This design was run with a modified .lib file in place of the original IHP SG13G2 PDK's. Gate delays, capacitances and power were changed (see the excerpt below), so these are not the results of the original IHP SG13G2. The PDK's .lef, .gds and wire RC files are unchanged.

===== config.mk =====
export PLATFORM = ihp-sg13g2
export DESIGN_NAME = inst_buffer
export DESIGN_NICKNAME = d
export VERILOG_FILES = /design/src/rtl/inst_buffer.sv
export SDC_FILE = /design/constraint.sdc
export NUM_CORES = 1
export LEC_CHECK = 0
export BUFFER_PORTS_ARGS = -buffer_cell sg13g2_buf_2
export CELL_PAD_IN_SITES_DETAIL_PLACEMENT = 0
export CELL_PAD_IN_SITES_GLOBAL_PLACEMENT = 1
export CORE_MARGIN = 20
export CORE_UTILIZATION = 40
export CTS_CLUSTER_SIZE = 5
export DETAILED_ROUTE_END_ITERATION = 12
export LIB_FILES = /design/modified/sg13g2_stdcell_typ_1p20V_25C.lib
export PLACE_DENSITY_LB_ADDON = 0.05
export SLEW_MARGIN = 10
export SYNTH_ARGS = -nofsm -noshare
export SYNTH_HDL_FRONTEND = slang
export SYNTH_SLANG_ARGS = --single-unit

===== constraint.sdc =====
create_clock -name clk -period 1.7 [get_ports clk]
set_clock_uncertainty 0.1 [all_clocks]
set_input_delay 0.17 -clock clk [delete_from_list [all_inputs] [get_ports clk]]
set_output_delay 0.17 -clock clk [all_outputs]
set_load 0.03 [all_outputs]

===== src/rtl/inst_buffer.sv =====
// -----------------------------------------------------------------------------
// inst_buffer
//   Instruction buffer between the fetch unit / I-cache and decode.
//   Each cycle it accepts a fetch group of up to two instructions with a
//   per-slot valid mask. Valid slots are compacted into a circular FIFO of
//   {pc, inst} entries. Entries go to decode as aligned pairs, with out[0]
//   always the older instruction. Decode back-pressure is absorbed here. A
//   pipeline flush empties the buffer on the next edge.
//
// Ports
//   clk         in   clock
//   rst         in   asynchronous reset, active-high
//   flush       in   synchronous pipeline flush (mispredict / exception)
//   ic_val      in   fetch group valid
//   ic_mask     in   per-slot valid, bit0 = older slot
//   ic_pcs      in   slot PCs, [0] = older slot
//   ic_insts    in   slot instructions, [0] = older slot
//   ibuf_rdy    out  buffer has room for a full group (two entries)
//   decode_rdy  in   decode accepts the presented pair this cycle
//   fetch_val   out  inst_pcs / insts carry valid instructions
//   inst_pcs    out  PCs to decode, [0] = older
//   insts       out  instructions to decode, [0] = older
// -----------------------------------------------------------------------------
module inst_buffer #(
  parameter int DEPTH         = 8,
  parameter int PIPE_WIDTH    = 2,
  parameter int CPU_ADDR_BITS = 32,
  parameter int CPU_INST_BITS = 32
) (
  input  logic                                     clk,
  input  logic                                     rst,
  input  logic                                     flush,
  input  logic                                     ic_val,
  input  logic [PIPE_WIDTH-1:0]                    ic_mask,
  input  logic [PIPE_WIDTH-1:0][CPU_ADDR_BITS-1:0] ic_pcs,
  input  logic [PIPE_WIDTH-1:0][CPU_INST_BITS-1:0] ic_insts,
  output logic                                     ibuf_rdy,
  input  logic                                     decode_rdy,
  output logic                                     fetch_val,
  output logic [PIPE_WIDTH-1:0][CPU_ADDR_BITS-1:0] inst_pcs,
  output logic [PIPE_WIDTH-1:0][CPU_INST_BITS-1:0] insts
);

  localparam int PTR_W = $clog2(DEPTH);
  localparam int CNT_W = PTR_W + 1;

  // ---------------------------------------------------------------------------
  // Storage. The array is not reset: an entry is only read once count says
  // it was written.
  // ---------------------------------------------------------------------------
  logic [CPU_ADDR_BITS-1:0] pc_mem   [DEPTH];
  logic [CPU_INST_BITS-1:0] inst_mem [DEPTH];

  // ---------------------------------------------------------------------------
  // Pointer / occupancy state
  // ---------------------------------------------------------------------------
  logic [PTR_W-1:0] head_reg, head_next;
  logic [PTR_W-1:0] tail_reg, tail_next;
  logic [CNT_W-1:0] count_reg, count_next;

  logic [PTR_W-1:0] tail_p1;
  logic             pad_mode;
  logic             enq_fire;
  logic             deq_fire;
  logic [1:0]       n_enq;
  logic [1:0]       n_deq;

  assign tail_p1 = tail_reg + PTR_W'(1);

  // Room for a full group, judged from registered occupancy only. A dequeue
  // in the same cycle does not open the buffer early. This keeps ibuf_rdy
  // off the decode_rdy timing path.
  assign ibuf_rdy = (count_reg <= CNT_W'(DEPTH - 2));

  // A lone entry is padded out to a pair only when no new group is
  // arriving. If a group is arriving, it is better to wait one cycle so the
  // entry can go out as a real pair.
  assign pad_mode  = (count_reg == CNT_W'(1)) && !ic_val;
  assign fetch_val = !flush && ((count_reg >= CNT_W'(2)) || pad_mode);

  assign enq_fire = ic_val && ibuf_rdy && !flush;
  assign deq_fire = fetch_val && decode_rdy;

  assign n_enq = enq_fire ? ({1'b0, ic_mask[0]} + {1'b0, ic_mask[1]}) : 2'd0;
  assign n_deq = deq_fire ? (pad_mode ? 2'd1 : 2'd2) : 2'd0;

  // ---------------------------------------------------------------------------
  // Enqueue compaction. Write port 0 always lands at tail. It takes slot0
  // when slot0 is valid, otherwise slot1 (mask 10 compacts slot1 down).
  // Write port 1 lands at tail+1 and is used only when both slots are valid.
  // ---------------------------------------------------------------------------
  logic                     wr0_en;
  logic                     wr1_en;
  logic [CPU_ADDR_BITS-1:0] wr0_pc;
  logic [CPU_INST_BITS-1:0] wr0_inst;

  assign wr0_en   = enq_fire && (ic_mask != 2'b00);
  assign wr1_en   = enq_fire && (ic_mask == 2'b11);
  assign wr0_pc   = ic_mask[0] ? ic_pcs[0]   : ic_pcs[1];
  assign wr0_inst = ic_mask[0] ? ic_insts[0] : ic_insts[1];

  always_ff @(posedge clk) begin
    if (wr0_en) begin
      pc_mem[tail_reg]   <= wr0_pc;
      inst_mem[tail_reg] <= wr0_inst;
    end
    if (wr1_en) begin
      pc_mem[tail_p1]   <= ic_pcs[1];
      inst_mem[tail_p1] <= ic_insts[1];
    end
  end

  // ---------------------------------------------------------------------------
  // Read side: slot gi of the presented pair reads entry head+gi. Pointers
  // wrap naturally because DEPTH is a power of two.
  // ---------------------------------------------------------------------------
  logic [PIPE_WIDTH-1:0][CPU_ADDR_BITS-1:0] rd_pc;
  logic [PIPE_WIDTH-1:0][CPU_INST_BITS-1:0] rd_inst;

  for (genvar gi = 0; gi < PIPE_WIDTH; gi++) begin : g_rd
    logic [PTR_W-1:0] rd_ptr;
    assign rd_ptr      = head_reg + PTR_W'(gi);
    assign rd_pc[gi]   = pc_mem[rd_ptr];
    assign rd_inst[gi] = inst_mem[rd_ptr];
  end

  // In pad mode the younger slot is a synthetic all-zero instruction at the
  // next sequential PC. Decode treats opcode 0 as invalid and turns it into
  // a bubble.
  always_comb begin
    inst_pcs = rd_pc;
    insts    = rd_inst;
    if (pad_mode) begin
      inst_pcs[1] = rd_pc[0] + CPU_ADDR_BITS'(4);
      insts[1]    = '0;
    end
  end

  // ---------------------------------------------------------------------------
  // Next-state. Flush wins over any enqueue or dequeue in the same cycle.
  // ---------------------------------------------------------------------------
  always_comb begin
    head_next  = head_reg;
    tail_next  = tail_reg;
    count_next = count_reg;
    if (flush) begin
      head_next  = '0;
      tail_next  = '0;
      count_next = '0;
    end else begin
      head_next  = head_reg + PTR_W'(n_deq);
      tail_next  = tail_reg + PTR_W'(n_enq);
      count_next = count_reg + CNT_W'(n_enq) - CNT_W'(n_deq);
    end
  end

  always_ff @(posedge clk or posedge rst) begin
    if (rst) begin
      head_reg  <= '0;
      tail_reg  <= '0;
      count_reg <= '0;
    end else begin
      head_reg  <= head_next;
      tail_reg  <= tail_next;
      count_reg <= count_next;
    end
  end

`ifndef SYNTHESIS
  // Occupancy stays within [0, DEPTH]. An enqueue never overfills the
  // buffer, and a dequeue never pops more entries than are held.
  always_ff @(posedge clk) begin
    if (!rst) begin
      assert (count_reg <= CNT_W'(DEPTH));
      assert ((CNT_W+1)'(count_reg) + (CNT_W+1)'(n_enq) >= (CNT_W+1)'(n_deq));
      assert ((CNT_W+1)'(count_reg) + (CNT_W+1)'(n_enq) <= (CNT_W+1)'(DEPTH));
    end
  end
`endif

endmodule

===== ihp-sg13g2_excerpts/config.mk =====
# From ihp-sg13g2/config.mk (excerpt)
# A value set with ?= is a default, which the design's own settings replace.
export DONT_USE_CELLS += \
sg13g2_lgcp_1 \
sg13g2_sighold \
sg13g2_slgcp_1 \
sg13g2_dfrbp_2
export CORE_MARGIN ?= 17.5
export PLACE_DENSITY ?= 0.65
export MIN_ROUTING_LAYER    ?= Metal2
export MAX_ROUTING_LAYER    ?= Metal5

===== ihp-sg13g2_excerpts/tech.lef =====
# From ihp-sg13g2/lef/sg13g2_tech.lef (excerpt)
LAYER Metal2
  TYPE ROUTING ;
  DIRECTION VERTICAL ;
  PITCH 0.48 ;
  WIDTH 0.20 ;
END Metal2
LAYER Metal3
  TYPE ROUTING ;
  DIRECTION HORIZONTAL ;
  PITCH 0.42 ;
  WIDTH 0.20 ;
END Metal3
LAYER Metal4
  TYPE ROUTING ;
  DIRECTION VERTICAL ;
  PITCH 0.48 ;
  WIDTH 0.20 ;
END Metal4
LAYER Metal5
  TYPE ROUTING ;
  DIRECTION HORIZONTAL ;
  PITCH 0.42 ;
  WIDTH 0.20 ;
END Metal5
# From ihp-sg13g2/lef/sg13g2_stdcell.lef (excerpt)
SITE CoreSite
  CLASS CORE ;
  SIZE 0.48 BY 3.78 ;
END CoreSite

===== ihp-sg13g2_excerpts/setRC.tcl =====
# From ihp-sg13g2/setRC.tcl (excerpt)
# kohm/um and pF/um, for estimates until the routed wires are extracted.
set_layer_rc -layer Metal2 -resistance 2.53519E-03 -capacitance 1.69121E-04
set_layer_rc -layer Metal3 -resistance 1.54329E-03 -capacitance 1.82832E-04
set_layer_rc -layer Metal4 -resistance 6.31424E-04 -capacitance 1.66454E-04
set_layer_rc -layer Metal5 -resistance 6.84051E-04 -capacitance 8.57431E-05
set_wire_rc -signal -resistance 2.07259E-03 -capacitance 1.73072E-04
set_wire_rc -clock -resistance 2.48603E-03 -capacitance 1.44812E-04

===== ihp-sg13g2_excerpts/modified/cells.lib =====
/* Modified .lib (not the original IHP SG13G2 values) */
/* An excerpt, not the whole library; the values are the modified ones that the flow read. It holds,
   for a selection of cell families, the type with the most instances after synthesis of run 1. It
   also covers part of the worst setup path after synthesis of run 1. Some of that path's arcs have
   their delay table, with only the index points near the path's slews and loads. Of an arc's
   conditions, only those that set its delay on the path are kept. The other tables are samples, cut
   to their first index points. Other cells, attributes and tables are omitted. */
/* /design/modified/sg13g2_stdcell_typ_1p20V_25C.lib (modified) */
library (sg13g2_stdcell_typ_1p20V_25C) {
  delay_model : table_lookup;
  capacitive_load_unit (1,pf);
  leakage_power_unit : "1pW";
  time_unit : "1ns";
  voltage_unit : "1V";
  nom_voltage : 1.2;
  power_lut_template (POWER_7x7ds1) {
    variable_1 : input_transition_time;
    variable_2 : total_output_net_capacitance;
  }
  lu_table_template (TIMING_DELAY_7x7ds1) {
    variable_1 : input_net_transition;
    variable_2 : total_output_net_capacitance;
  }
  power_lut_template (passive_POWER_7x1ds1) {
    variable_1 : input_transition_time;
  }
  cell (sg13g2_a221oi_1) {
    area : 14.5152;
    pin (Y) {
      direction : "output";
      function : "!((A1*A2)+(B1*B2)+C1)";
      max_capacitance : 0.3;
      timing () {
        related_pin : "B1";
        timing_sense : negative_unate;
        timing_type : combinational;
        when : "(A1 * !A2 * B2 * !C1)";
        cell_rise (TIMING_DELAY_7x7ds1) {
          index_1 ("0.0186, 0.0966");
          index_2 ("0.001, 0.0234, 0.039");
          values ( \
            "0.115477, 0.358441, 0.524882", \
            "0.147747, 0.3944, 0.561563" \
          );
        }
      }
    }
    pin (A1) {
      direction : "input";
      capacitance : 0.00261056;
    }
    pin (A2) {
      direction : "input";
      capacitance : 0.00264217;
    }
    pin (B1) {
      direction : "input";
      capacitance : 0.00257359;
    }
    pin (B2) {
      direction : "input";
      capacitance : 0.00265812;
    }
    pin (C1) {
      direction : "input";
      capacitance : 0.00251319;
    }
  }
  cell (sg13g2_a22oi_1) {
    area : 10.8486;
    cell_leakage_power : 106.926;
    pin (Y) {
      direction : "output";
      function : "!((A1*A2)+(B1*B2))";
      max_capacitance : 0.3;
    }
    pin (A1) {
      direction : "input";
      capacitance : 0.00273118;
    }
    pin (A2) {
      direction : "input";
      capacitance : 0.00272421;
    }
    pin (B1) {
      direction : "input";
      capacitance : 0.00267333;
    }
    pin (B2) {
      direction : "input";
      capacitance : 0.00265354;
    }
  }
  cell (sg13g2_and2_1) {
    area : 9.072;
    cell_leakage_power : 79.8138;
    pin (X) {
      direction : "output";
      function : "(A*B)";
      max_capacitance : 0.3;
    }
    pin (A) {
      direction : "input";
      capacitance : 0.0022883;
    }
    pin (B) {
      direction : "input";
      capacitance : 0.00228251;
    }
  }
  cell (sg13g2_and4_1) {
    area : 14.5152;
    pin (X) {
      direction : "output";
      function : "(A*B*C*D)";
      max_capacitance : 0.3;
      timing () {
        related_pin : "A";
        timing_sense : positive_unate;
        timing_type : combinational;
        cell_rise (TIMING_DELAY_7x7ds1) {
          index_1 ("0.0966, 0.174");
          index_2 ("0.001, 0.0234");
          values ( \
            "0.159685, 0.252428", \
            "0.186952, 0.280713" \
          );
        }
      }
    }
    pin (A) {
      direction : "input";
      capacitance : 0.00213279;
    }
    pin (B) {
      direction : "input";
      capacitance : 0.00224621;
    }
    pin (C) {
      direction : "input";
      capacitance : 0.00224207;
    }
    pin (D) {
      direction : "input";
      capacitance : 0.00224924;
    }
  }
  cell (sg13g2_buf_1) {
    area : 7.2576;
    cell_leakage_power : 84.9441;
    pin (X) {
      direction : "output";
      function : "A";
      max_capacitance : 0.3;
    }
    pin (A) {
      direction : "input";
      capacitance : 0.00167491;
    }
  }
  cell (sg13g2_buf_16) {
    area : 45.36;
    pin (X) {
      direction : "output";
      function : "A";
      max_capacitance : 4.8;
      timing () {
        related_pin : "A";
        timing_sense : positive_unate;
        timing_type : combinational;
        cell_fall (TIMING_DELAY_7x7ds1) {
          index_1 ("0.0186, 0.0966");
          index_2 ("0.001, 0.3744, 0.624");
          values ( \
            "0.0587043, 0.120491, 0.15374", \
            "0.093146, 0.156136, 0.189303" \
          );
        }
      }
    }
    pin (A) {
      direction : "input";
      capacitance : 0.0126169;
    }
  }
  cell (sg13g2_dfrbpq_1) {
    area : 48.9888;
    cell_leakage_power : 377.782;
    pin (Q) {
      direction : "output";
      function : "IQ";
      max_capacitance : 0.3;
      timing () {
        related_pin : "CLK";
        timing_sense : non_unate;
        timing_type : rising_edge;
        cell_fall (TIMING_DELAY_7x7ds1) {
          index_1 ("0.0186, 0.0966");
          index_2 ("0.001, 0.0234, 0.039");
          values ( \
            "0.117257, 0.15893, 0.185236", \
            "0.145839, 0.187608, 0.214018" \
          );
        }
      }
    }
    pin (CLK) {
      direction : "input";
      capacitance : 0.00276968;
      internal_power () {
        rise_power (passive_POWER_7x1ds1) {
          index_1 ("0.0186, 0.0966");
          values ( \
            "0.00850604, 0.00820859" \
          );
        }
      }
    }
    pin (D) {
      direction : "input";
      capacitance : 0.00141962;
    }
    pin (RESET_B) {
      direction : "input";
      capacitance : 0.00508666;
    }
    ff (IQ,IQN) {
      clear : "RESET_B'";
      clocked_on : "CLK";
      next_state : "D";
    }
  }
  cell (sg13g2_inv_1) {
    area : 5.4432;
    cell_leakage_power : 50.4026;
    pin (Y) {
      direction : "output";
      function : "!(A)";
      max_capacitance : 0.3;
      timing () {
        related_pin : "A";
        timing_sense : negative_unate;
        timing_type : combinational;
        cell_rise (TIMING_DELAY_7x7ds1) {
          index_1 ("0.0186, 0.0966");
          index_2 ("0.001, 0.0234");
          values ( \
            "0.0226212, 0.0933866", \
            "0.0438167, 0.140117" \
          );
        }
      }
    }
    pin (A) {
      direction : "input";
      capacitance : 0.00240866;
    }
  }
  cell (sg13g2_mux2_1) {
    area : 18.144;
    pin (X) {
      direction : "output";
      function : "(!S*A0)+(S*A1)";
      max_capacitance : 0.3;
      timing () {
        related_pin : "S";
        timing_sense : negative_unate;
        timing_type : combinational;
        when : "(A0 * !A1)";
        cell_rise (TIMING_DELAY_7x7ds1) {
          index_1 ("0.0186, 0.0966");
          index_2 ("0.001, 0.0234");
          values ( \
            "0.0993833, 0.158931", \
            "0.128022, 0.18766" \
          );
        }
      }
    }
    pin (A0) {
      direction : "input";
      capacitance : 0.00311422;
    }
    pin (A1) {
      direction : "input";
      capacitance : 0.00323076;
    }
    pin (S) {
      direction : "input";
      capacitance : 0.00565635;
    }
  }
  cell (sg13g2_mux4_1) {
    area : 38.1024;
    cell_leakage_power : 395.229;
    pin (X) {
      direction : "output";
      function : "(A0*(!S0*!S1))+(A1*(S0*!S1))+(A2*(!S0*S1))+(A3*(S0*S1))";
      max_capacitance : 0.3;
      internal_power () {
        related_pin : "S1";
        rise_power (POWER_7x7ds1) {
          index_1 ("0.0186, 0.0966, 0.174");
          index_2 ("0.001, 0.0234");
          values ( \
            "0.00832885, 0.00866395", \
            "0.00865745, 0.00906334", \
            "0.00896204, 0.00926903" \
          );
        }
      }
    }
    pin (A0) {
      direction : "input";
      capacitance : 0.00311629;
    }
    pin (A1) {
      direction : "input";
      capacitance : 0.00309091;
    }
    pin (A2) {
      direction : "input";
      capacitance : 0.00311478;
    }
    pin (A3) {
      direction : "input";
      capacitance : 0.00318395;
    }
    pin (S0) {
      direction : "input";
      capacitance : 0.00923863;
    }
    pin (S1) {
      direction : "input";
      capacitance : 0.00562022;
    }
  }
  cell (sg13g2_nand2_1) {
    area : 7.2576;
    cell_leakage_power : 56.0595;
    pin (Y) {
      direction : "output";
      function : "!(A*B)";
      max_capacitance : 0.3;
      timing () {
        related_pin : "A";
        timing_sense : negative_unate;
        timing_type : combinational;
        cell_fall (TIMING_DELAY_7x7ds1) {
          index_1 ("0.0186, 0.0966");
          index_2 ("0.001, 0.0234");
          values ( \
            "0.0253254, 0.104279", \
            "0.0444622, 0.139103" \
          );
        }
      }
      internal_power () {
        related_pin : "B";
        rise_power (POWER_7x7ds1) {
          index_1 ("0.0186, 0.0966");
          index_2 ("0.001, 0.0234, 0.039");
          values ( \
            "0.00132352, 0.00142363, 0.00140688", \
            "0.00122002, 0.00133127, 0.00133479" \
          );
        }
      }
    }
    pin (A) {
      direction : "input";
      capacitance : 0.0023376;
    }
    pin (B) {
      direction : "input";
      capacitance : 0.00241228;
    }
  }
  cell (sg13g2_nor2_1) {
    area : 7.2576;
    cell_leakage_power : 52.2418;
    pin (Y) {
      direction : "output";
      function : "!(A+B)";
      max_capacitance : 0.3;
    }
    pin (A) {
      direction : "input";
      capacitance : 0.00346638;
    }
    pin (B) {
      direction : "input";
      capacitance : 0.00332773;
    }
  }
  cell (sg13g2_nor3_2) {
    area : 16.3296;
    pin (Y) {
      direction : "output";
      function : "!(A+B+C)";
      max_capacitance : 0.6;
      timing () {
        related_pin : "B";
        timing_sense : negative_unate;
        timing_type : combinational;
        cell_rise (TIMING_DELAY_7x7ds1) {
          index_1 ("0.0186, 0.0966");
          index_2 ("0.001, 0.0468");
          values ( \
            "0.0841068, 0.350214", \
            "0.116017, 0.388034" \
          );
        }
      }
    }
    pin (A) {
      direction : "input";
      capacitance : 0.00656605;
    }
    pin (B) {
      direction : "input";
      capacitance : 0.00655705;
    }
    pin (C) {
      direction : "input";
      capacitance : 0.00635191;
    }
  }
  cell (sg13g2_o21ai_1) {
    area : 9.072;
    cell_leakage_power : 60.7872;
    pin (Y) {
      direction : "output";
      function : "!((A1+A2)*B1)";
      max_capacitance : 0.3;
      timing () {
        related_pin : "A2";
        timing_sense : negative_unate;
        timing_type : combinational;
        cell_fall (TIMING_DELAY_7x7ds1) {
          index_1 ("0.0186, 0.0966, 0.174");
          index_2 ("0.001, 0.0234");
          values ( \
            "0.0306715, 0.104265", \
            "0.0488012, 0.131618", \
            "0.0587116, 0.154169" \
          );
        }
      }
    }
    pin (A1) {
      direction : "input";
      capacitance : 0.0028321;
    }
    pin (A2) {
      direction : "input";
      capacitance : 0.0028061;
    }
    pin (B1) {
      direction : "input";
      capacitance : 0.00269609;
    }
  }
  cell (sg13g2_or3_1) {
    area : 12.7008;
    cell_leakage_power : 89.0038;
    pin (X) {
      direction : "output";
      function : "(A+B+C)";
      max_capacitance : 0.3;
      timing () {
        related_pin : "A";
        timing_sense : positive_unate;
        timing_type : combinational;
        cell_rise (TIMING_DELAY_7x7ds1) {
          index_1 ("0.0186, 0.0966, 0.174");
          index_2 ("0.001, 0.0234");
          values ( \
            "0.0484173, 0.0991478", \
            "0.0790815, 0.130108", \
            "0.0999292, 0.151774" \
          );
        }
      }
    }
    pin (A) {
      direction : "input";
      capacitance : 0.00262017;
    }
    pin (B) {
      direction : "input";
      capacitance : 0.00255291;
    }
    pin (C) {
      direction : "input";
      capacitance : 0.00242711;
    }
  }
  cell (sg13g2_tiehi) {
    area : 7.2576;
    cell_leakage_power : 26.1297;
    pin (L_HI) {
      direction : "output";
      function : "1";
    }
  }
  cell (sg13g2_xnor2_1) {
    area : 14.5152;
    cell_leakage_power : 134.389;
    pin (Y) {
      direction : "output";
      function : "!(A^B)";
      max_capacitance : 0.3;
      timing () {
        related_pin : "A";
        timing_sense : non_unate;
        timing_type : combinational;
        cell_rise (TIMING_DELAY_7x7ds1) {
          index_1 ("0.0186, 0.0966, 0.174");
          index_2 ("0.001, 0.0234");
          values ( \
            "0.0663632, 0.227426", \
            "0.0999641, 0.266671", \
            "0.120838, 0.300568" \
          );
        }
      }
    }
    pin (A) {
      direction : "input";
      capacitance : 0.00505961;
    }
    pin (B) {
      direction : "input";
      capacitance : 0.00457948;
    }
  }
}

# results with the modified .lib
; Use of the excerpt's cells after synthesis of run 1
[synth_cells_by_type]
columns = cell, n, total_area_um2
row1 = nand2_1, 1132, 8215.6
row2 = a22oi_1, 524, 5684.7
row3 = dfrbpq_1, 522, 25572.2
row4 = buf_1, 300, 2177.3
row5 = mux4_1, 225, 8573.0
row6 = mux2_1, 157, 2848.6
row7 = o21ai_1, 63, 571.5
row8 = nor2_1, 56, 406.4
row9 = inv_1, 27, 147.0
row10 = and2_1, 20, 181.4
row11 = xnor2_1, 16, 232.2
row12 = a221oi_1, 14, 203.2
row13 = buf_16, 6, 272.2
row14 = and4_1, 6, 87.1
row15 = nor3_2, 5, 81.6
row16 = or3_1, 5, 63.5
row17 = tiehi, 1, 7.3
row18 = types not in the excerpt (19), 330, 3391.1
row19 = all cells, 3409, 58715.9

; Slew, load and delay along the worst setup path after synthesis of run 1
; OpenSTA, ideal clock, no wires.
[synth_path_start]
path_type = reg-to-output
launch_clk_at_ns = 0.0000
[synth_path_arcs]
columns = cell, arc, edges, input_slew_ns, load_pF, arc_delay_ns, out_arrival_ns
row1 = dfrbpq_1, CLK -> Q, rise -> fall, 0.0000, 0.0062, 0.1202, 0.1202
row2 = buf_8, A -> X, fall -> fall, 0.0224, 0.0361, 0.0718, 0.1920
row3 = buf_16, A -> X, fall -> fall, 0.0271, 0.0632, 0.0728, 0.2648
row4 = buf_16, A -> X, fall -> fall, 0.0260, 0.0440, 0.0691, 0.3339
row5 = mux2_1, S -> X, fall -> rise, 0.0227, 0.0030, 0.1061, 0.4400
row6 = o21ai_1, A2 -> Y, rise -> fall, 0.0278, 0.0061, 0.0498, 0.4898
row7 = nor4_2, D -> Y, fall -> rise, 0.0442, 0.0426, 0.4194, 0.9092
row8 = nand2_2, B -> Y, rise -> fall, 0.5324, 0.0132, 0.1313, 1.0405
row9 = nor3_2, B -> Y, fall -> rise, 0.0934, 0.0143, 0.1936, 1.2341
row10 = and4_1, A -> X, rise -> rise, 0.1692, 0.0046, 0.2005, 1.4346
row11 = nand2_1, A -> Y, rise -> fall, 0.0532, 0.0026, 0.0399, 1.4745
row12 = a221oi_1, B1 -> Y, fall -> rise, 0.0292, 0.0300, 0.4338, 1.9083
[synth_path_end]
t_arrival_ns = 1.9083
t_required_ns = 1.4300
setup_slack_ns = -0.4783

# results with the modified .lib
==> report_table.html, run 1 <==
<table>
<tr><th>Metric</th><th>Value</th></tr>
<tr><th colspan="2">Timing</th></tr>
<tr><td>Setup TNS</td><td>-21.27 ns</td></tr>
<tr><td>Maximum achievable frequency</td><td>between 0.4 and 0.5 GHz</td></tr>
<tr><td>Pins over their fanout limit</td><td>1</td></tr>
<tr><td>Count of endpoints failing setup in the final report</td><td>between 100 and 150</td></tr>
<tr><td>Final Hold Viols</td><td>0</td></tr>
<tr><td>Time the final worst path needs with I/O delays and setup</td><td>approximately 2.4 ns</td></tr>
<tr><td>Measured slew at the worst slew-check pin</td><td>between 0.4 and 0.5 ns</td></tr>
<tr><td>Final-layout worst hold slack</td><td>roughly 0.070 ns</td></tr>
<tr><td>Setup repair after global routing missed its margin</td><td>yes</td></tr>
<tr><td>Worst slew margin</td><td>between 80% and 90%</td></tr>
<tr><td>Tcrit/Tclk final</td><td>142%</td></tr>
<tr><td>Number of pins exceeding their max-slew limit in the final report</td><td>0</td></tr>
<tr><td>Final setup margin</td><td>-0.707 ns</td></tr>
<tr><th colspan="2">Placement</th></tr>
<tr><td>Placed cell area</td><td>approximately 0.068 mm2</td></tr>
<tr><td>Number of placed cells counting well taps</td><td>between 4,000 and 5,000</td></tr>
<tr><td>IO Port Bufs</td><td>around 260</td></tr>
<tr><td>Gp weighted congestion</td><td>slightly above 0.5</td></tr>
<tr><td>Pre-CTS setup slack</td><td>-0.648 ns</td></tr>
<tr><td>HPWL reported at the end of detailed placement</td><td>146,000 um</td></tr>
<tr><th colspan="2">Worst setup path</th></tr>
<tr><td>Count of buffering cells on the critical path with inverters included</td><td>6</td></tr>
<tr><td>Crit path arrival time</td><td>2.14 ns</td></tr>
<tr><td>Nature of the critical path endpoint</td><td>output pin</td></tr>
<tr><td>Sort of element at the start of the critical path</td><td>flop</td></tr>
<tr><td>Dominant delay contributor by cell family on the critical path</td><td>buffers and inverters</td></tr>
<tr><td>Cell repeated most along the worst path</td><td>sg13g2_buf_8</td></tr>
<tr><td>Slowest Stage Delay on Critical Path</td><td>0.22 ns</td></tr>
<tr><td>Critical-path cell with the highest stage delay</td><td>sg13g2_nor4_2</td></tr>
<tr><td>Critical path peak fanout</td><td>8</td></tr>
<tr><td>CP required</td><td>about 1.4 ns</td></tr>
<tr><td>Critical path type</td><td>flop to output pin</td></tr>
<tr><td>Cells along the critical path</td><td>buf_2 &gt; mux4_1 &gt; mux2_1 &gt; and4_1 &gt; nand4_1 &gt; buf_2 &gt; nor4_2 &gt; buf_8 &gt; buf_1 &gt; buf_8 &gt; nand3_1 &gt; xor2_1 &gt; o21ai_1 &gt; buf_8</td></tr>
<tr><th colspan="2">Logic synthesis</th></tr>
<tr><td>Gate Count Post-Synth</td><td>about 3,400</td></tr>
<tr><td>Netlist area before placement</td><td>between 0.05 and 0.06 mm2</td></tr>
<tr><td>Number of warning messages in the yosys log</td><td>1</td></tr>
<tr><td>Synthesized-area fraction occupied by ao, oa, aoi and oai cells</td><td>12.0%</td></tr>
<tr><td>Most used DFF post-synth</td><td>sg13g2_dfrbpq_1</td></tr>
<tr><td>Dominant combinational cell family by area after synthesis</td><td>multiplexers</td></tr>
<tr><td>Number of synthesized register bits</td><td>approximately 520</td></tr>
<tr><td>Share of synthesized area occupied by flip-flops and latches</td><td>roughly 44%</td></tr>
<tr><td>Syn_area_per_cell</td><td>approximately 17 um2</td></tr>
<tr><td>Multiplexer share of the synthesized area</td><td>19.5%</td></tr>
<tr><td>Xor and xnor fraction of the mapped netlist area</td><td>less than 1%</td></tr>
<tr><td>Cell types with the largest area share after synthesis</td><td>sg13g2_dfrbpq_1, sg13g2_mux4_1, sg13g2_nand2_1</td></tr>
<tr><td>Cell taking the most area after synthesis</td><td>sg13g2_dfrbpq_1</td></tr>
<tr><td>Top-area cell type share of the netlist area</td><td>between 40% and 50%</td></tr>
<tr><td>Number of library cell types mapped by synthesis</td><td>36</td></tr>
<tr><td>Simple-gate share of the synthesized area</td><td>17.2%</td></tr>
<tr><th colspan="2">Clocking</th></tr>
<tr><td>Number of CTS-inserted buffers</td><td>122</td></tr>
<tr><td>Clock-pin slew of the registers on the worst-case setup and hold paths</td><td>0.02 ns</td></tr>
<tr><td>Number of buffers between clock root and the deepest sink</td><td>3</td></tr>
<tr><td>Clk Latency, worst-skew pair</td><td>approximately 0.30 ns</td></tr>
<tr><td>Max H-tree Level</td><td>4</td></tr>
<tr><td>Number of sinks on the clock net</td><td>522</td></tr>
<tr><td>Root cell of the clock tree</td><td>sg13g2_buf_16</td></tr>
<tr><td>Clock tree from TritonCTS</td><td>built</td></tr>
<tr><th colspan="2">Layout</th></tr>
<tr><td>Most common cell after layout, fill and taps aside</td><td>sg13g2_nand2_1</td></tr>
<tr><td>Layout Area Growth over Synthesis</td><td>31.5%</td></tr>
<tr><td>Post-Route Utilization</td><td>between 50% and 60%</td></tr>
<tr><td>Commonest cells after routing, fill and taps aside</td><td>sg13g2_nand2_1, sg13g2_buf_1, sg13g2_a22oi_1</td></tr>
<tr><td>Post-route non-filler standard cell count</td><td>4,831</td></tr>
<tr><td>Layout net count</td><td>approximately 5,000</td></tr>
<tr><td>Antenna fix cells</td><td>0</td></tr>
<tr><td>Cell area after layout</td><td>0.0773 mm2</td></tr>
<tr><td>Fraction of final layout cells with drive strength greater than 1</td><td>a little under a fifth</td></tr>
<tr><th colspan="2">Die</th></tr>
<tr><td>Initial Util</td><td>between 40% and 50%</td></tr>
<tr><td>Core Region</td><td>around 0.14 mm2</td></tr>
<tr><td>Die Wd</td><td>around 420 um</td></tr>
<tr><td>Vertical die dimension</td><td>between 400 and 500 um</td></tr>
<tr><td>Area enclosed by the die boundary</td><td>approximately 0.18 mm2</td></tr>
<tr><td>Standard-cell rows</td><td>100</td></tr>
<tr><td>TAP cells</td><td>0</td></tr>
<tr><td>Top-level I/O count</td><td>around 270</td></tr>
<tr><th colspan="2">Hold path</th></tr>
<tr><td>Worst min path class</td><td>input port to flop</td></tr>
<tr><th colspan="2">Run</th></tr>
<tr><td>Max-cap violations</td><td>0</td></tr>
<tr><th colspan="2">Global route</th></tr>
<tr><td>Total congestion overflow</td><td>0</td></tr>
<tr><td>Largest net degree at the start of global routing</td><td>17</td></tr>
<tr><td>Vias in the first global route</td><td>31,700</td></tr>
<tr><td>First-pass GRT wire length</td><td>around 270,000 um</td></tr>
<tr><td>Total routing usage reported by global routing</td><td>13.3%</td></tr>
<tr><td>Antenna violations before repair</td><td>0</td></tr>
<tr><th colspan="2">Pwr</th></tr>
<tr><td>Fraction of power consumed by the clock network</td><td>between 40% and 50%</td></tr>
<tr><td>Gate power share</td><td>between 10% and 20%</td></tr>
<tr><td>Post-layout total power</td><td>between 30 and 40 mW</td></tr>
<tr><td>Internal power contribution</td><td>between 30 and 40 mW</td></tr>
<tr><td>Switching power</td><td>8.91 mW</td></tr>
<tr><td>Leakage power</td><td>2450 nW</td></tr>
<tr><td>Seq pwr share</td><td>38.9%</td></tr>
<tr><td>Proportion of total power due to net switching</td><td>approximately 23%</td></tr>
<tr><td>VDD IR max</td><td>0.0267 V</td></tr>
<tr><td>Pwr per Cell Area</td><td>approximately 510 mW/mm2</td></tr>
<tr><th colspan="2">Drt</th></tr>
<tr><td>Iteration-0 DRC count of the detailed router</td><td>about 2,300</td></tr>
<tr><td>Routed wirelength normalized by instance count</td><td>between 30 and 40 um</td></tr>
<tr><td>Vias per std cell</td><td>roughly 6.5</td></tr>
<tr><td>Final wirelength</td><td>between 150,000 and 200,000 um</td></tr>
<tr><td>Detailed-route DRC error count</td><td>0</td></tr>
<tr><td>Number of routed nets with antenna violations</td><td>0</td></tr>
<tr><td>Number of search-and-repair iterations in the first detailed-routing pass</td><td>5</td></tr>
<tr><td>Count of vias placed by the detailed router</td><td>approximately 32,000</td></tr>
<tr><th colspan="2">Outcome</th></tr>
<tr><td>Status</td><td>finished with violations</td></tr>
<tr><td>Violated checks</td><td>fanout limit, setup timing</td></tr>
</table>
==> metal layers <==
metal	routed length [um]	share of wire (%)	global-route usage, %
Metal2	94300	50	32.2
Metal3	82100	44	21.0
Metal4	11900	6.3	1.03
Metal5	240	0.13	0
==> final cells by class <==
type,count,area (um2)
flip-flops and latches,522,25600
repair buffers,1229,12500
clock inverters,1,10.9
inverters,28,171
fillers,8142,67400
clock buffers,129,5850
tie cells,512,3720
multi-input cells,2410,29400
==> tightest hold or removal path, stage by stage <==
cell and delay (ns):
sg13g2_buf_2 0.08, sg13g2_inv_1 0.05, sg13g2_o21ai_1 0.07, sg13g2_a21oi_1 0.07
==> Yosys cell counts, types with 13 or more instances <==
cell             instances
sg13g2_nand2_1        1132
sg13g2_a22oi_1         524
sg13g2_dfrbpq_1        522
sg13g2_buf_1           300
sg13g2_mux4_1          225
sg13g2_mux2_1          157
sg13g2_buf_2           123
sg13g2_o21ai_1          63
sg13g2_a21oi_1          57
sg13g2_nor2_1           56
sg13g2_nand3_1          30
sg13g2_inv_1            27
sg13g2_nand2b_1         26
sg13g2_and2_1           20
sg13g2_xnor2_1          16
sg13g2_xor2_1           16
sg13g2_a221oi_1         14
sg13g2_nor3_1           13
==> kinds of logic after synthesis <==
| kind of cell | after synthesis |
|---|---|
| AOI/OAI and AO/OA | 662 |
| xor gates and xnor gates | 32 |
| buffers and inverters | 476 |
| DFF | 522 |
| muxes | 382 |
| other | 1 |
| and+or+nand+nor | 1334 |
==> path summary, 6_finish.rpt <==
path,start,endpoint,slack [ns],cells after the start
min in group asynchronous,rst,count_reg[2],0.33,3
worst min register to register,inst_mem[3][18],inst_mem[3][18],0.12,2
worst max register to register,count_reg[3],pc_mem[1][5],-0.06,12
worst min-delay path,decode_rdy,count_reg[3],0.07,4
worst max-delay path,head_reg[0],inst_pcs[46],-0.71,14
max in group asynchronous,rst,head_reg[2],0.80,4
==> what timing repair did <==
action                     in CTS  in global routing
setup endpoints to repair     456                612
gates resized for setup       272                226
hold endpoints to repair       19                  0
setup buffers                  54                 28
pin swaps                      31                 50
gates cloned                    0                  0
hold buffers                    5                  0
==> power by group through the flow <==
stage	clock (mW)	sequential [mW]	combinational, mW
2_1_floorplan	0	15.1	4.55
3_3_place_gp	0	15.3	6.87
3_5_place_dp	0	15.4	6.94
4_1_cts	16.3	15.3	7.37
5_1_grt	16.8	15.4	8.31
6_report	16.3	15.3	7.74
Power figures use the tool's default switching activity.
==> run 2, diff against run 1 <==
--- a/config.mk
+++ b/config.mk
@@ -5,6 +5,7 @@
 export SDC_FILE = /design/constraint.sdc
 export NUM_CORES = 1
 export LEC_CHECK = 0
+export ABC_AREA = 1
 export BUFFER_PORTS_ARGS = -buffer_cell sg13g2_buf_2
 export CELL_PAD_IN_SITES_DETAIL_PLACEMENT = 0
 export CELL_PAD_IN_SITES_GLOBAL_PLACEMENT = 1
# results with the modified .lib
==> run 2 against run 1 <==
The flow still finishes with violations (fanout limit, setup timing). First-iteration DRC count increased by 1.7%. Count of clock-buffer cells in the layout stayed put. Cell count is 34% higher. Sequential share of layout area is 2.2 points lower. Area after synthesis grew 6.0%. Critical path depth increased by 15.
==> report_table.html, run 2 <==
<table>
<tr><th>Metric</th><th>Value</th></tr>
<tr><th colspan="2">Layout</th></tr>
<tr><td>Fraction of final layout cells with drive strength greater than 1</td><td>around 15%</td></tr>
<tr><td>Layout net count</td><td>6,593</td></tr>
<tr><td>Layout Area Growth over Synthesis</td><td>32.8%</td></tr>
<tr><td>Most common cell after layout, fill and taps aside</td><td>sg13g2_nand2_1</td></tr>
<tr><td>Post-route non-filler standard cell count</td><td>approximately 6,500</td></tr>
<tr><td>Antenna fix cells</td><td>0</td></tr>
<tr><td>Commonest cells after routing, fill and taps aside</td><td>sg13g2_nand2_1, sg13g2_buf_1, sg13g2_o21ai_1</td></tr>
<tr><th colspan="2">Timing</th></tr>
<tr><td>Tcrit/Tclk final</td><td>163%</td></tr>
<tr><td>Final Hold Viols</td><td>0</td></tr>
<tr><td>Pins over their fanout limit</td><td>1</td></tr>
<tr><td>Count of endpoints failing setup in the final report</td><td>between 200 and 250</td></tr>
<tr><td>Worst slew margin</td><td>just over 80%</td></tr>
<tr><td>Setup repair after global routing missed its margin</td><td>yes</td></tr>
<tr><td>Measured slew at the worst slew-check pin</td><td>roughly 0.48 ns</td></tr>
<tr><td>Setup TNS</td><td>-30.64 ns</td></tr>
<tr><td>Maximum achievable frequency</td><td>between 0.3 and 0.4 GHz</td></tr>
<tr><td>Number of pins exceeding their max-slew limit in the final report</td><td>0</td></tr>
<tr><td>Final setup margin</td><td>-1.07 ns</td></tr>
<tr><td>Time the final worst path needs with I/O delays and setup</td><td>~2.8 ns</td></tr>
<tr><th colspan="2">Pwr</th></tr>
<tr><td>Fraction of power consumed by the clock network</td><td>36.0%</td></tr>
<tr><td>Internal power contribution</td><td>33.4 mW</td></tr>
<tr><td>Gate power share</td><td>a little over a quarter</td></tr>
<tr><td>Switching power</td><td>12.2 mW</td></tr>
<tr><td>VDD IR max</td><td>about 0.040 V</td></tr>
<tr><td>Leakage power</td><td>between 2000 and 3000 nW</td></tr>
<tr><td>Pwr per Cell Area</td><td>about 550 mW/mm2</td></tr>
<tr><td>Proportion of total power due to net switching</td><td>around 27%</td></tr>
<tr><td>Post-layout total power</td><td>~46 mW</td></tr>
<tr><td>Seq pwr share</td><td>around 37%</td></tr>
<tr><th colspan="2">Drt</th></tr>
<tr><td>Detailed-route DRC error count</td><td>0</td></tr>
<tr><td>Final wirelength</td><td>approximately 220,000 um</td></tr>
<tr><td>Vias per std cell</td><td>approximately 6</td></tr>
<tr><td>Routed wirelength normalized by instance count</td><td>between 30 and 40 um</td></tr>
<tr><td>Number of routed nets with antenna violations</td><td>0</td></tr>
<tr><td>Iteration-0 DRC count of the detailed router</td><td>around 2,400</td></tr>
<tr><td>Number of search-and-repair iterations in the first detailed-routing pass</td><td>7</td></tr>
<tr><td>Count of vias placed by the detailed router</td><td>between 30,000 and 40,000</td></tr>
<tr><th colspan="2">Placement</th></tr>
<tr><td>Number of placed cells counting well taps</td><td>6,260</td></tr>
<tr><td>IO Port Bufs</td><td>between 200 and 300</td></tr>
<tr><td>HPWL reported at the end of detailed placement</td><td>between 150,000 and 200,000 um</td></tr>
<tr><td>Gp weighted congestion</td><td>~0.53</td></tr>
<tr><th colspan="2">Hold path</th></tr>
<tr><td>Worst min path class</td><td>input port to flop</td></tr>
<tr><td>Worst min-delay path startpoint</td><td>decode_rdy</td></tr>
<tr><th colspan="2">Clocking</th></tr>
<tr><td>Clock tree from TritonCTS</td><td>built</td></tr>
<tr><td>Number of CTS-inserted buffers</td><td>122</td></tr>
<tr><td>Number of sinks on the clock net</td><td>about 520</td></tr>
<tr><td>Max H-tree Level</td><td>4</td></tr>
<tr><td>Number of buffers between clock root and the deepest sink</td><td>3</td></tr>
<tr><td>Root cell of the clock tree</td><td>sg13g2_buf_16</td></tr>
<tr><td>Clock-pin slew of the registers on the worst-case setup and hold paths</td><td>about 0.020 ns</td></tr>
<tr><td>Clk Latency, worst-skew pair</td><td>0.29 ns</td></tr>
<tr><th colspan="2">Die</th></tr>
<tr><td>Die Wd</td><td>around 430 um</td></tr>
<tr><td>Core Region</td><td>around 0.15 mm2</td></tr>
<tr><td>Initial Util</td><td>about two fifths</td></tr>
<tr><td>Area enclosed by the die boundary</td><td>0.189 mm2</td></tr>
<tr><td>Top-level I/O count</td><td>about 270</td></tr>
<tr><td>TAP cells</td><td>0</td></tr>
<tr><td>Standard-cell rows</td><td>103</td></tr>
<tr><td>Vertical die dimension</td><td>around 430 um</td></tr>
<tr><th colspan="2">Logic synthesis</th></tr>
<tr><td>Cell types with the largest area share after synthesis</td><td>sg13g2_dfrbpq_1, sg13g2_nand2_1, sg13g2_o21ai_1</td></tr>
<tr><td>Most used DFF post-synth</td><td>sg13g2_dfrbpq_1</td></tr>
<tr><td>Most used standard cell by instance count after synthesis</td><td>sg13g2_nand2_1</td></tr>
<tr><td>Number of warning messages in the yosys log</td><td>1</td></tr>
<tr><td>Share of synthesized area occupied by flip-flops and latches</td><td>41.1%</td></tr>
<tr><td>Syn_area_per_cell</td><td>12.7 um2</td></tr>
<tr><td>Gate Count Post-Synth</td><td>between 4,000 and 5,000</td></tr>
<tr><td>Netlist area before placement</td><td>0.0623 mm2</td></tr>
<tr><td>Cell taking the most area after synthesis</td><td>sg13g2_dfrbpq_1</td></tr>
<tr><td>Number of synthesized register bits</td><td>roughly 520</td></tr>
<tr><td>Top-area cell type share of the netlist area</td><td>about 41%</td></tr>
<tr><td>Number of library cell types mapped by synthesis</td><td>29</td></tr>
<tr><td>Leading cell types by count after synthesis</td><td>sg13g2_nand2_1, sg13g2_o21ai_1, sg13g2_dfrbpq_1</td></tr>
<tr><th colspan="2">Worst setup path</th></tr>
<tr><td>Crit path arrival time</td><td>roughly 2.5 ns</td></tr>
<tr><td>Startpoint of the worst-slack reg-to-reg timing path</td><td>count_reg[3]</td></tr>
<tr><td>CP required</td><td>about 1.4 ns</td></tr>
<tr><td>Dominant delay contributor by cell family on the critical path</td><td>buffers and inverters</td></tr>
<tr><td>Critical-path cell with the highest stage delay</td><td>sg13g2_dfrbpq_2</td></tr>
<tr><td>Nature of the critical path endpoint</td><td>output pin</td></tr>
<tr><td>Worst setup startpoint</td><td>head_reg[1]</td></tr>
<tr><td>Critical path peak fanout</td><td>6</td></tr>
<tr><td>Slowest Stage Delay on Critical Path</td><td>0.18 ns</td></tr>
<tr><td>Cell repeated most along the worst path</td><td>sg13g2_nand4_1</td></tr>
<tr><td>Sort of element at the start of the critical path</td><td>flop</td></tr>
<tr><td>Count of buffering cells on the critical path with inverters included</td><td>16</td></tr>
<tr><td>Critical path type</td><td>flop to output pin</td></tr>
<tr><th colspan="2">Outcome</th></tr>
<tr><td>Violated checks</td><td>fanout limit, setup timing</td></tr>
<tr><td>Status</td><td>finished with violations</td></tr>
<tr><th colspan="2">Global route</th></tr>
<tr><td>Largest net degree at the start of global routing</td><td>17</td></tr>
<tr><td>Antenna violations before repair</td><td>1</td></tr>
<tr><td>Vias in the first global route</td><td>37,900</td></tr>
<tr><td>First-pass GRT wire length</td><td>between 300,000 and 400,000 um</td></tr>
<tr><td>Total routing usage reported by global routing</td><td>around 15%</td></tr>
<tr><td>Total congestion overflow</td><td>0</td></tr>
<tr><th colspan="2">Run</th></tr>
<tr><td>Max-cap violations</td><td>0</td></tr>
</table>
[run 2: through the flow]
step                setup slack, ns  area, um2  util (%)  hold slack (ns)
finish                        -1.07      82700      53.9           0.0756
global route                  -1.32      82700      53.9           0.0258
CTS                           -1.05      80100      52.2          0.00163
detailed placement           -0.933      72800      47.4            0.130
global placement             -0.798      72800      47.4            0.125
floorplan                    -0.474      66100         -            0.114
[run 2: path summary, 6_finish.rpt]
check                             endpoint  slack [ns]  cells after the start
setup reg to reg           inst_mem[2][21]       -0.06                     15
hold / removal                 head_reg[1]        0.08                      5
min in group asynchronous      tail_reg[0]        0.37                      3
hold reg to reg              pc_mem[7][23]        0.13                      2
setup / recovery              inst_pcs[63]       -1.07                     29
max in group asynchronous      head_reg[0]        0.85                      4
[run 2: cell type report]
| cell class | count | area [um2] |
|---|---|---|
| Clock buffer | 129 | 5850 |
| Clock inverter | 1 | 10.9 |
| Fill cell | 9207 | 70700 |
| Inverter | 483 | 2830 |
| Multi-Input combinational cell | 3424 | 30200 |
| Sequential cell | 522 | 25600 |
| Tie cell | 512 | 3720 |
| Timing Repair Buffer | 1393 | 14500 |
[run 2: power by group through the flow]
stage / combinational (mW) / clock [mW] / sequential, mW
detailed placement: 10.4 / 0 / 17.0
finish: 12.3 / 16.4 / 16.9
global route: 13.3 / 16.9 / 17.1
CTS: 11.0 / 16.4 / 16.9
floorplan: 6.10 / 0 / 16.4
global placement: 10.3 / 0 / 17.0
[run 2: timing repair]
item                                   4_1_cts  5_1_grt
gates cloned                                 0        0
pin swaps                                   16       50
gates resized for setup                    270      319
setup buffers                               35       51
hold buffers                                 2        0
endpoints found under the hold margin        5        0
setup endpoints to repair                  158      569
[run 2: kinds of logic (layout without fill, tap and decap cells)]
logic type             count (synthesis)  after routing  share of synthesized area (%)
AND/OR/NAND/NOR                     2318           2318                           29.4
AO/OA/AOI/OAI                       1103           1103                           18.8
buffers and inverters                962           2006                           10.7
flip-flops                           522            522                           41.1
XOR/XNOR                               2              2                         0.0466
other                                  1            512                         0.0117
multiplexers                           1              1                         0.0291
[run 2: metal layers]
layer | up-vias | GRT usage, % | wire length, um
Metal1 | 19000 | - | -
Metal2 | 17900 | 32.8 | 102000
Metal3 | 1199 | 25.7 | 105000
Metal4 | 12 | 0.245 | 9380
Metal5 | - | 0 | 41
[run 2: worst register-to-register path: cells and delay by family, from the launching register on]
family	cells	stage delay [ns]
flops	1	0.13
buf+inv	8	0.95
simple gates	5	0.34
compound gates	2	0.14
==> run 3, diff against run 2 <==
--- a/config.mk
+++ b/config.mk
@@ -15,6 +15,7 @@
 export DETAILED_ROUTE_END_ITERATION = 12
 export LIB_FILES = /design/modified/sg13g2_stdcell_typ_1p20V_25C.lib
 export PLACE_DENSITY_LB_ADDON = 0.05
+export REMOVE_ABC_BUFFERS = 1
 export SLEW_MARGIN = 10
 export SYNTH_ARGS = -nofsm -noshare
 export SYNTH_HDL_FRONTEND = slang
==> constraint.sdc (replaced) <==
create_clock -name clk -period 2.5 [get_ports clk]
set_clock_uncertainty 0.1 [all_clocks]
set_input_delay 0.25 -clock clk [delete_from_list [all_inputs] [get_ports clk]]
set_output_delay 0.25 -clock clk [all_outputs]
set_load 0.03 [all_outputs]
# results with the modified .lib
==> run 3 against run 2 <==
The flow still finishes with violations (fanout limit, setup timing). Combinational power down 43%. Hold slack better by 0.054 ns. Routed wire length down 1.5%. Non-clock buffer count down 379. Sequential cell count unchanged. Cell area down 7.4%. Setup slack better by 0.80 ns. Utilization down 4.0 points. Critical path depth down 1. Clock power down 32%. Critical endpoint is now inst_pcs[62].
==> report_table.html, run 3 (same netlist as run 2, synthesis figures left out) <==
<table>
<tr><th>Metric</th><th>Value</th></tr>
<tr><th colspan="2">Outcome</th></tr>
<tr><td>Status</td><td>finished with violations</td></tr>
<tr><td>Violated checks</td><td>fanout limit, setup timing</td></tr>
<tr><th colspan="2">Timing</th></tr>
<tr><td>Tcrit/Tclk final</td><td>111%</td></tr>
<tr><td>Setup repair after global routing missed its margin</td><td>yes</td></tr>
<tr><td>Final setup margin</td><td>-0.270 ns</td></tr>
<tr><td>Final Hold Viols</td><td>0</td></tr>
<tr><td>Measured slew at the worst slew-check pin</td><td>between 0.5 and 0.6 ns</td></tr>
<tr><td>Worst slew margin</td><td>77.1%</td></tr>
<tr><td>Pins over their fanout limit</td><td>1</td></tr>
<tr><td>Final-layout worst hold slack</td><td>approximately 0.13 ns</td></tr>
<tr><td>Count of endpoints failing setup in the final report</td><td>15</td></tr>
<tr><td>Number of pins exceeding their max-slew limit in the final report</td><td>0</td></tr>
<tr><td>Maximum achievable frequency</td><td>0.361 GHz</td></tr>
<tr><td>Time the final worst path needs with I/O delays and setup</td><td>~2.8 ns</td></tr>
<tr><th colspan="2">Pwr</th></tr>
<tr><td>Pwr per Cell Area</td><td>between 300 and 400 mW/mm2</td></tr>
<tr><td>Leakage power</td><td>approximately 2600 nW</td></tr>
<tr><td>VDD IR max</td><td>around 0.033 V</td></tr>
<tr><td>Post-layout total power</td><td>~30 mW</td></tr>
<tr><th colspan="2">Die</th></tr>
<tr><td>Vertical die dimension</td><td>435 um</td></tr>
<tr><td>TAP cells</td><td>0</td></tr>
<tr><td>Top-level I/O count</td><td>about 270</td></tr>
<tr><td>Core Region</td><td>roughly 0.15 mm2</td></tr>
<tr><td>Initial Util</td><td>roughly 41%</td></tr>
<tr><td>Area enclosed by the die boundary</td><td>about 0.19 mm2</td></tr>
<tr><td>Die Wd</td><td>between 400 and 500 um</td></tr>
<tr><td>Standard-cell rows</td><td>103</td></tr>
<tr><th colspan="2">Worst setup path</th></tr>
<tr><td>Critical-path cell with the highest stage delay</td><td>sg13g2_dfrbpq_2</td></tr>
<tr><td>Slowest Stage Delay on Critical Path</td><td>around 0.17 ns</td></tr>
<tr><td>Number of cells on the worst reg-to-reg path</td><td>14</td></tr>
<tr><td>Critical path type</td><td>flop to output pin</td></tr>
<tr><td>CP required</td><td>around 2.2 ns</td></tr>
<tr><td>Sort of element at the start of the critical path</td><td>flop</td></tr>
<tr><td>Worst r2r dst</td><td>pc_mem[1][13]</td></tr>
<tr><td>Critical path peak fanout</td><td>4</td></tr>
<tr><td>Nature of the critical path endpoint</td><td>output pin</td></tr>
<tr><td>Cell repeated most along the worst path</td><td>sg13g2_nand4_1</td></tr>
<tr><td>Setup slack of the most critical reg-to-reg path</td><td>0.40 ns</td></tr>
<tr><td>Startpoint of the worst-slack reg-to-reg timing path</td><td>count_reg[3]</td></tr>
<tr><td>Crit path arrival time</td><td>approximately 2.4 ns</td></tr>
<tr><th colspan="2">Drt</th></tr>
<tr><td>Count of vias placed by the detailed router</td><td>approximately 37,000</td></tr>
<tr><td>Routed wirelength normalized by instance count</td><td>~35 um</td></tr>
<tr><td>Number of search-and-repair iterations in the first detailed-routing pass</td><td>5</td></tr>
<tr><td>Detail Route Metal4 WL</td><td>between 10,000 and 15,000 um</td></tr>
<tr><td>Number of routed nets with antenna violations</td><td>0</td></tr>
<tr><td>Iteration-0 DRC count of the detailed router</td><td>between 2,000 and 2,500</td></tr>
<tr><td>Detailed-route DRC error count</td><td>0</td></tr>
<tr><td>Metal3 wire length</td><td>100,000 um</td></tr>
<tr><td>Wl on Metal2</td><td>a little over 100,000 um</td></tr>
<tr><td>Final wirelength</td><td>214,000 um</td></tr>
<tr><td>Vias per std cell</td><td>slightly above 6</td></tr>
<tr><th colspan="2">Hold path</th></tr>
<tr><td>Worst min path class</td><td>input port to async pin</td></tr>
<tr><th colspan="2">Layout</th></tr>
<tr><td>Commonest cells after routing, fill and taps aside</td><td>sg13g2_nand2_1, sg13g2_o21ai_1, sg13g2_buf_1</td></tr>
<tr><td>Total area of multi-input combinational cells</td><td>0.0301 mm2</td></tr>
<tr><td>Fraction of final layout cells with drive strength greater than 1</td><td>9.91%</td></tr>
<tr><td>Most common cell after layout, fill and taps aside</td><td>sg13g2_nand2_1</td></tr>
<tr><td>Post-Route Utilization</td><td>between 40% and 50%</td></tr>
<tr><td>Storage element area</td><td>~0.026 mm2</td></tr>
<tr><td>Layout net count</td><td>6,214</td></tr>
<tr><td>Antenna fix cells</td><td>0</td></tr>
<tr><td>Layout Area Growth over Synthesis</td><td>23.0%</td></tr>
<tr><td>Post-route non-filler standard cell count</td><td>6,085</td></tr>
<tr><td>Cell area after layout</td><td>~0.077 mm2</td></tr>
<tr><td>Filler cell count in the final layout</td><td>approximately 9,500</td></tr>
<tr><th colspan="2">Global route</th></tr>
<tr><td>Total routing usage reported by global routing</td><td>between 10% and 20%</td></tr>
<tr><td>Total congestion overflow</td><td>0</td></tr>
<tr><td>First-pass GRT wire length</td><td>around 300,000 um</td></tr>
<tr><td>Largest net degree at the start of global routing</td><td>17</td></tr>
<tr><td>Antenna violations before repair</td><td>1</td></tr>
<tr><td>Vias in the first global route</td><td>36,400</td></tr>
<tr><th colspan="2">Clocking</th></tr>
<tr><td>Clk Latency, worst-skew pair</td><td>0.30 ns</td></tr>
<tr><td>Clock-pin slew of the registers on the worst-case setup and hold paths</td><td>about 0.02 ns</td></tr>
<tr><td>Number of CTS-inserted buffers</td><td>around 120</td></tr>
<tr><td>Clock tree from TritonCTS</td><td>built</td></tr>
<tr><td>Root cell of the clock tree</td><td>sg13g2_buf_16</td></tr>
<tr><td>Number of sinks on the clock net</td><td>~520</td></tr>
<tr><td>Max H-tree Level</td><td>4</td></tr>
<tr><td>Number of buffers between clock root and the deepest sink</td><td>3</td></tr>
<tr><th colspan="2">Run</th></tr>
<tr><td>Max-cap violations</td><td>0</td></tr>
<tr><th colspan="2">Placement</th></tr>
<tr><td>HPWL reported at the end of detailed placement</td><td>165,000 um</td></tr>
<tr><td>Number of placed cells counting well taps</td><td>5,908</td></tr>
<tr><td>Gp weighted congestion</td><td>between 0.5 and 0.6</td></tr>
<tr><td>Placed cell area</td><td>between 0.06 and 0.07 mm2</td></tr>
<tr><td>IO Port Bufs</td><td>between 200 and 300</td></tr>
</table>
## run 3: cell type report
class	count	share of cell area, %
clock buffers	129	7.64
clock inverters	1	0.0142
inverters	483	3.65
multi-input cells	3424	39.3
flip-flops and latches	522	33.4
tie cells	512	4.85
repair buffers	1014	11.2
## run 3: where the power goes
part           internal, mW  total [mW]  switching [mW]
Clock                  8.14        11.1            2.97
Sequential             10.7        11.6           0.944
Combinational          2.83        7.03            4.19
## run 3: worst max-delay path by stage
stage,startpoint,endpoint,cells past startpoint
after floorplan,head_reg[0],inst_pcs[61],18
after global placement,head_reg[1],inst_pcs[60],29
after detailed placement,head_reg[1],inst_pcs[62],29
after CTS,head_reg[1],inst_pcs[62],29
after global routing,head_reg[1],inst_pcs[62],29
final,head_reg[1],inst_pcs[62],28
## run 3: what timing repair did
action / in CTS / in global routing
hold buffers: 1 / 0
endpoints found under the setup margin: 69 / 68
setup buffers: 54 / 7
hold endpoints to repair: 1 / 0
pin swaps: 8 / 9
resized for setup: 63 / 52
## run 3: worst max-delay path, delay by kind of cell (launching register included)
family | cells | cell delay [ns]
buffers and inverters | 15 | 1.04
AND/OR/NAND/NOR | 11 | 0.78
flip-flops | 1 | 0.17
AO/OA/AOI/OAI | 2 | 0.11
## run 3: routing by layer
layer | part of all wire [%] | global-route usage (%)
Metal2 | 48 | 33.3
Metal3 | 47 | 24.3
Metal4 | 5.2 | 0.443
Metal5 | 0.062 | 0
## run 3: stage by stage
stage          TNS [ns]  setup slack (ns)
2_1_floorplan   -102.45             -1.21
3_3_place_gp     -0.120           -0.0325
3_5_place_dp     -0.355           -0.0771
4_1_cts           -2.63            -0.252
5_1_grt           -7.27            -0.536
6_report          -2.83            -0.270
